[src/rtl/skip_pkg.sv]
// Shared types and helpers for the skip-clock link receive side.
package skip_pkg;

  typedef enum logic [1:0] {
    IDLE    = 2'd0,
    HUNT    = 2'd1,
    COLLECT = 2'd2
  } state_t;

  localparam int SKIP_LEN_DEF = 16;

  // Frame index runs 0..len inclusive, so it needs room for len itself.
  function automatic int idx_w(input int len);
    return $clog2(len + 1);
  endfunction

endpackage

[src/rtl/skip_sync.sv]
// Two-flop synchronizer for one async input, plus a rise pulse on the synced value.
module skip_sync (
  input  logic mCLK,
  input  logic nRST,
  input  logic d,
  output logic q,
  output logic rise
);

  logic s1, s2, s3;

  always_ff @(posedge mCLK or negedge nRST) begin
    if (!nRST) begin
      s1 <= 1'b0;
      s2 <= 1'b0;
      s3 <= 1'b0;
    end else begin
      s1 <= d;
      s2 <= s1;
      s3 <= s2;
    end
  end

  assign q    = s2;
  assign rise = s2 & ~s3;

endmodule

[src/rtl/skip_decode.sv]
// Recovers the LEN-bit skip mask from SCLK/REF_CLK/B0 oversampled in mCLK.
// Optional popcount output enabled by defining SKIP_DECODE_CNT_EN.
module skip_decode
  import skip_pkg::*;
#(
  parameter int LEN        = SKIP_LEN_DEF,
  parameter int SAMPLE_DLY = 8,
  parameter int TIMEOUT    = 67108864
) (
  input  logic                     mCLK,
  input  logic                     nRST,
  input  logic                     REF_CLK,
  input  logic                     SCLK,
  input  logic                     B0,
  output logic [LEN-1:0]           MASK,
  output logic                     VALID,
  output logic                     LOCKED,
  output logic                     SYNC_ERR,
  output logic [$clog2(LEN+1)-1:0] SKIP_CNT
);

  localparam int IW = idx_w(LEN);
  localparam int DW = $clog2(SAMPLE_DLY + 1);
  localparam int TW = $clog2(TIMEOUT + 1);
  localparam int CW = $clog2(LEN + 1);

  logic ref_s, ref_rise, sclk_s, b0_s;
  logic sclk_rise_unused, b0_rise_unused;

  skip_sync u_sync_ref  (.mCLK(mCLK), .nRST(nRST), .d(REF_CLK), .q(ref_s),  .rise(ref_rise));
  skip_sync u_sync_sclk (.mCLK(mCLK), .nRST(nRST), .d(SCLK),    .q(sclk_s), .rise(sclk_rise_unused));
  skip_sync u_sync_b0   (.mCLK(mCLK), .nRST(nRST), .d(B0),      .q(b0_s),   .rise(b0_rise_unused));

  logic [DW-1:0]  dly_cnt;
  logic           pending;
  logic [TW-1:0]  to_cnt;
  state_t         state_q, state_d;
  logic [IW-1:0]  idx_q;
  logic [LEN-1:0] shadow_q;
  logic           have_prev;

  logic sample, timeout, bit_v, mark;
  logic realign, store, frame_done, sync_evt;

  // A new REF rise wins over a sample that would land in the same cycle.
  assign sample  = pending && (dly_cnt == '0) && !ref_rise;
  assign timeout = (to_cnt == TW'(TIMEOUT)) && (state_q != IDLE) && !ref_rise;
  assign bit_v   = ~sclk_s;
  assign mark    = b0_s;

  always_ff @(posedge mCLK or negedge nRST) begin
    if (!nRST) begin
      dly_cnt <= '0;
      pending <= 1'b0;
      to_cnt  <= '0;
    end else begin
      if (ref_rise) begin
        dly_cnt <= DW'(SAMPLE_DLY - 1);
        pending <= 1'b1;
      end else if (pending) begin
        if (dly_cnt == '0) pending <= 1'b0;
        else               dly_cnt <= dly_cnt - DW'(1);
      end
      if (ref_rise)                    to_cnt <= '0;
      else if (to_cnt != TW'(TIMEOUT)) to_cnt <= to_cnt + TW'(1);
    end
  end

  always_ff @(posedge mCLK or negedge nRST) begin
    if (!nRST) state_q <= IDLE;
    else       state_q <= state_d;
  end

  always_comb begin
    state_d = state_q;
    case (state_q)
      IDLE:    if (ref_rise) state_d = HUNT;
      HUNT: begin
        if (timeout)             state_d = IDLE;
        else if (sample && mark) state_d = COLLECT;
      end
      COLLECT: begin
        if (timeout) state_d = IDLE;
        else if (sample && !mark && (idx_q == IW'(LEN))) state_d = HUNT;
      end
      default: state_d = IDLE;
    endcase
  end

  always_comb begin
    realign    = 1'b0;
    store      = 1'b0;
    frame_done = 1'b0;
    sync_evt   = 1'b0;
    case (state_q)
      HUNT: if (!timeout && sample && mark) realign = 1'b1;
      COLLECT: begin
        if (!timeout && sample) begin
          if (mark) begin
            realign = 1'b1;
            if (idx_q == IW'(LEN)) frame_done = 1'b1;
            else                   sync_evt   = 1'b1;
          end else if (idx_q == IW'(LEN)) begin
            sync_evt = 1'b1;
          end else begin
            store = 1'b1;
          end
        end
      end
      default: ;
    endcase
  end

  always_ff @(posedge mCLK or negedge nRST) begin
    if (!nRST) begin
      idx_q     <= '0;
      shadow_q  <= '0;
      MASK      <= '0;
      VALID     <= 1'b0;
      LOCKED    <= 1'b0;
      SYNC_ERR  <= 1'b0;
      have_prev <= 1'b0;
    end else begin
      VALID <= 1'b0;
      if (timeout) begin
        idx_q     <= '0;
        LOCKED    <= 1'b0;
        have_prev <= 1'b0;
      end else begin
        if (realign) begin
          shadow_q <= {{(LEN-1){1'b0}}, bit_v};
          idx_q    <= IW'(1);
        end else if (store) begin
          for (int i = 0; i < LEN; i++)
            if (idx_q == IW'(i)) shadow_q[i] <= bit_v;
          idx_q <= idx_q + IW'(1);
        end
        if (frame_done) begin
          MASK      <= shadow_q;
          VALID     <= 1'b1;
          LOCKED    <= have_prev && (shadow_q == MASK);
          have_prev <= 1'b1;
        end
        // Any misalignment restarts lock qualification from scratch.
        if (sync_evt) begin
          SYNC_ERR  <= 1'b1;
          LOCKED    <= 1'b0;
          have_prev <= 1'b0;
        end
      end
    end
  end

`ifdef SKIP_DECODE_CNT_EN
  function automatic logic [CW-1:0] popcnt(input logic [LEN-1:0] v);
    logic [CW-1:0] c;
    c = '0;
    for (int i = 0; i < LEN; i++) c = c + CW'(v[i]);
    return c;
  endfunction

  always_ff @(posedge mCLK or negedge nRST) begin
    if (!nRST)           SKIP_CNT <= '0;
    else if (frame_done) SKIP_CNT <= popcnt(shadow_q);
  end
`else
  assign SKIP_CNT = '0;
`endif

endmodule

[config.mk]
export PLATFORM = asap7
export DESIGN_NAME = skip_decode
export DESIGN_NICKNAME = d
export VERILOG_FILES = /design/src/rtl/skip_pkg.sv /design/src/rtl/skip_sync.sv /design/src/rtl/skip_decode.sv
export SDC_FILE = /design/constraint.sdc
export NUM_CORES = 1
export LEC_CHECK = 0
export BUFFER_PORTS_ARGS = -buffer_cell BUFx2_ASAP7_75t_R
export CELL_PAD_IN_SITES_DETAIL_PLACEMENT = 0
export CELL_PAD_IN_SITES_GLOBAL_PLACEMENT = 2
export CORE_MARGIN = 1.2
export CORE_UTILIZATION = 38
export CORNER = BC
export CTS_CLUSTER_DIAMETER = 30
export DETAILED_ROUTE_END_ITERATION = 12
export PLACE_DENSITY_LB_ADDON = 0.1
export SLEW_MARGIN = 20
export SYNTH_ARGS = -nofsm -noshare
export SYNTH_HDL_FRONTEND = slang
export SYNTH_SLANG_ARGS = --single-unit
[constraint.sdc]
# times in ps, capacitances in fF
create_clock -name mCLK -period 229 [get_ports mCLK]
set_input_delay 11.45 -clock mCLK [delete_from_list [all_inputs] [get_ports mCLK]]
set_output_delay 11.45 -clock mCLK [all_outputs]
set_load 10 [all_outputs]
==> metrics.csv <==
metric,value,unit
drt-initial-drc-count,122,
r2r_slack,-3,ps
avgViaCountPerCell,6.30,
placed_area,74.0,um^2
fin_crit,232,ps
startpoint,to_cnt[1],
grt_usage,6.50,%
wl_per_cell,1.74,um
setup_violations,13,
finClkSkew,3.71,ps
max_slew_margin,64.6,%
io_pins,29,
gr-total-overflow,0,
irDropWorstVdd,4.26,mV
drt-total-wl,1190,um
design.die.area,233,um^2
grt_max_degree,67,
worst_r2r_startpoint,to_cnt[1],
syn_avg_cell_area,0.151,um^2
area_growth,23.6,%
rsz0062_at_grt,true,
synth_top_cell_area_share,49.5,%
synthTopCellsByArea,"DFFASRHQNx1 (49%), NAND2x1 (7.5%), AND3x1 (4.5%), OR4x1 (3.9%), OA211x2 (3.5%)",
cp_common_cell,OR4x2,
coreArea,162,um^2
hold_viol,0,
clk_pin_slew,20,ps
hold_path.class,input port to flip-flop,
synth_top_flop_cell,DFFASRHQNx1,
io_buffers,23,
drc,0,
finalInstanceArea,77.6,um^2
power_density,13900,nW/um^2
cp_top_family,simple AND/OR/NAND/NOR gates,
grt_pass1_vias,4067,
gp_congestion,0.538,
die_w,15.3,um
fmax,4300,MHz
post-route-period-util,101,%
die_height,15.3,um
tightest_slew,113,ps
maxCapViolCount,0,
root_buffer,BUFx4,
clkLatencyLatePin,48,ps
worstSetupPathType,flip-flop to flip-flop,
cts_buffers,9,
vias,4297,
finalWorstSetupSlack,-3.29,ps
ys_warn_count,1,
clock_sinks,82,
final_cell_mix,"DFFASRHQNx1 (82), TIEHIx1 (82), NAND2x1 (54)",
violations,negative setup slack,
drive_gt1_share,33.7,%
num-nets-final,588,
crit_fanout,5,
cts_tree,built,
max_stage_delay,48,ps
leakage,43.2,nW
synth_cell_types,39,
path_cells,"OR5x2, OR4x1, OR4x2, OR4x2, XNOR2x1, AND2x4",
endpoint_kind,flip-flop,
ant_nets,0,
dp_hpwl,875,um
final_core_util,47.8,%
critPathSlowestCell,DFFASRHQNx1,
synth_seq_cells,82,
cp_num_buf_inv,0,
grt_pass1_wl,1930,um
synth_sequential_area_ratio,49.5,%
start_util,38.7,%
status,"complete, but fails checks",
n_antenna_cell,0,
rows,47,
critPathRequiredTime,264,ps
startpoint_type,flip-flop,
slew_viol_final,0,
synth_top_area_cell,DFFASRHQNx1,
htreeDepth,3,
synthCells,415,
cts.path.max_buffers,2,
dr.pass1.iters,3,
synth-async-reset-ratio,100,%
worst_ep_arrival_time,267,ps
hp-start,SCLK,
syn-cell-area,62.8,um^2
-- sequential cells by signal (all words and copies together), names as in the netlist --
register,cells
u_sync_b0.s1,1
idx_q,5
shadow_q,16
SYNC_ERR,1
state_q,2
u_sync_ref.s1,1
to_cnt,27
u_sync_b0.q,1
VALID,1
MASK,16
u_sync_ref.s3,1
pending,1
u_sync_sclk.q,1
u_sync_sclk.s1,1
LOCKED,1
have_prev,1
u_sync_ref.q,1
dly_cnt,4
-- routing by layer --
metal / share of wire, % / wire (um) / up-vias / track usage [%]
M1: - / - / 1684 / -
M6: 0 / 0 / 0 / 0
M7: 0 / 0 / - / 0
M5: 3.1 / 37 / 0 / 2.39
M2: 40 / 476 / 2434 / 14.2
M3: 51 / 611 / 152 / 13.4
M4: 5.1 / 61 / 27 / 1.64
-- power by group --
part           switching (mW)  internal (mW)  leakage (nW)
sequential             0.0319          0.382          8.47
combinational           0.158          0.136          33.2
clock                   0.189          0.185          1.50
total                   0.379          0.703          43.2
-- final timing paths --
path,to,depth (start not counted)
worst min register to register,u_sync_ref.q,1
max in group asynchronous,to_cnt[25],5
min in group asynchronous,LOCKED,5
worst min-delay path,u_sync_sclk.s1,5
worst max register to register,to_cnt[26],6
worst max-delay path,to_cnt[26],6
-- synthesized netlist by cell type (3+ instances only) --
library cell  number
AND2x2             9
AND3x1            32
AND4x1             8
AND5x1             6
AO22x1             3
AOI21x1            4
BUFx2             20
DFFASRHQNx1       82
INVx1             43
NAND2x1           54
NOR2x1             6
OA211x2           19
OA21x2            20
OAI21x1           12
OAI22x1            4
OR2x2              5
OR2x4              3
OR3x1             20
OR3x4              3
OR4x1             24
OR4x2              3
XNOR2x2           10
XOR2x2             7
-- layout make-up --
class	instances	area (um^2)
Tie cell	87	3.81
Clock inverter	3	0.233
Inverter	43	1.90
Timing Repair Buffer	94	7.95
Fill cell	874	84.8
Tap cell	94	2.74
Multi-Input combinational cell	266	28.3
Sequential cell	82	31.1
Clock buffer	13	1.63
-- worst min-delay path, stage by stage --
cell and delay (ps):
BUFx2 10, BUFx2 12, BUFx2 12, BUFx2 12, BUFx2 12
-- through the flow --
step                      setup TNS [ps]  total power [mW]  worst slack, ps  std cells  hold WS (ps)
after floorplan                     -125             0.642            -25.7        500         -5.45
after global placement                 0             0.707            0.863        646          12.7
after detailed placement           -2.76             0.709            -2.00        646          12.7
after CTS                          -8.22              1.09            -2.61        680          2.19
after global routing                -101              1.12            -7.59        682          5.01
final                              -9.62              1.08            -3.29        682          7.13
-- repair_timing --
item,CTS,global route
cloned,2,1
pin swaps,2,1
hold buffers,15,1
gates resized for setup,3,3
endpoints found under the setup margin,11,29
hold endpoints to repair,19,1
setup buffers,1,0
-- kinds of logic after synthesis --
logic type / Yosys count / synth area share, %
compound gates: 67 / 12.4
xor+xnor: 18 / 4.62
buf+inv: 65 / 5.69
flops: 82 / 49.5
other cells: 2 / 0.139
simple gates: 181 / 27.6
(Power assumes the default switching activity.)
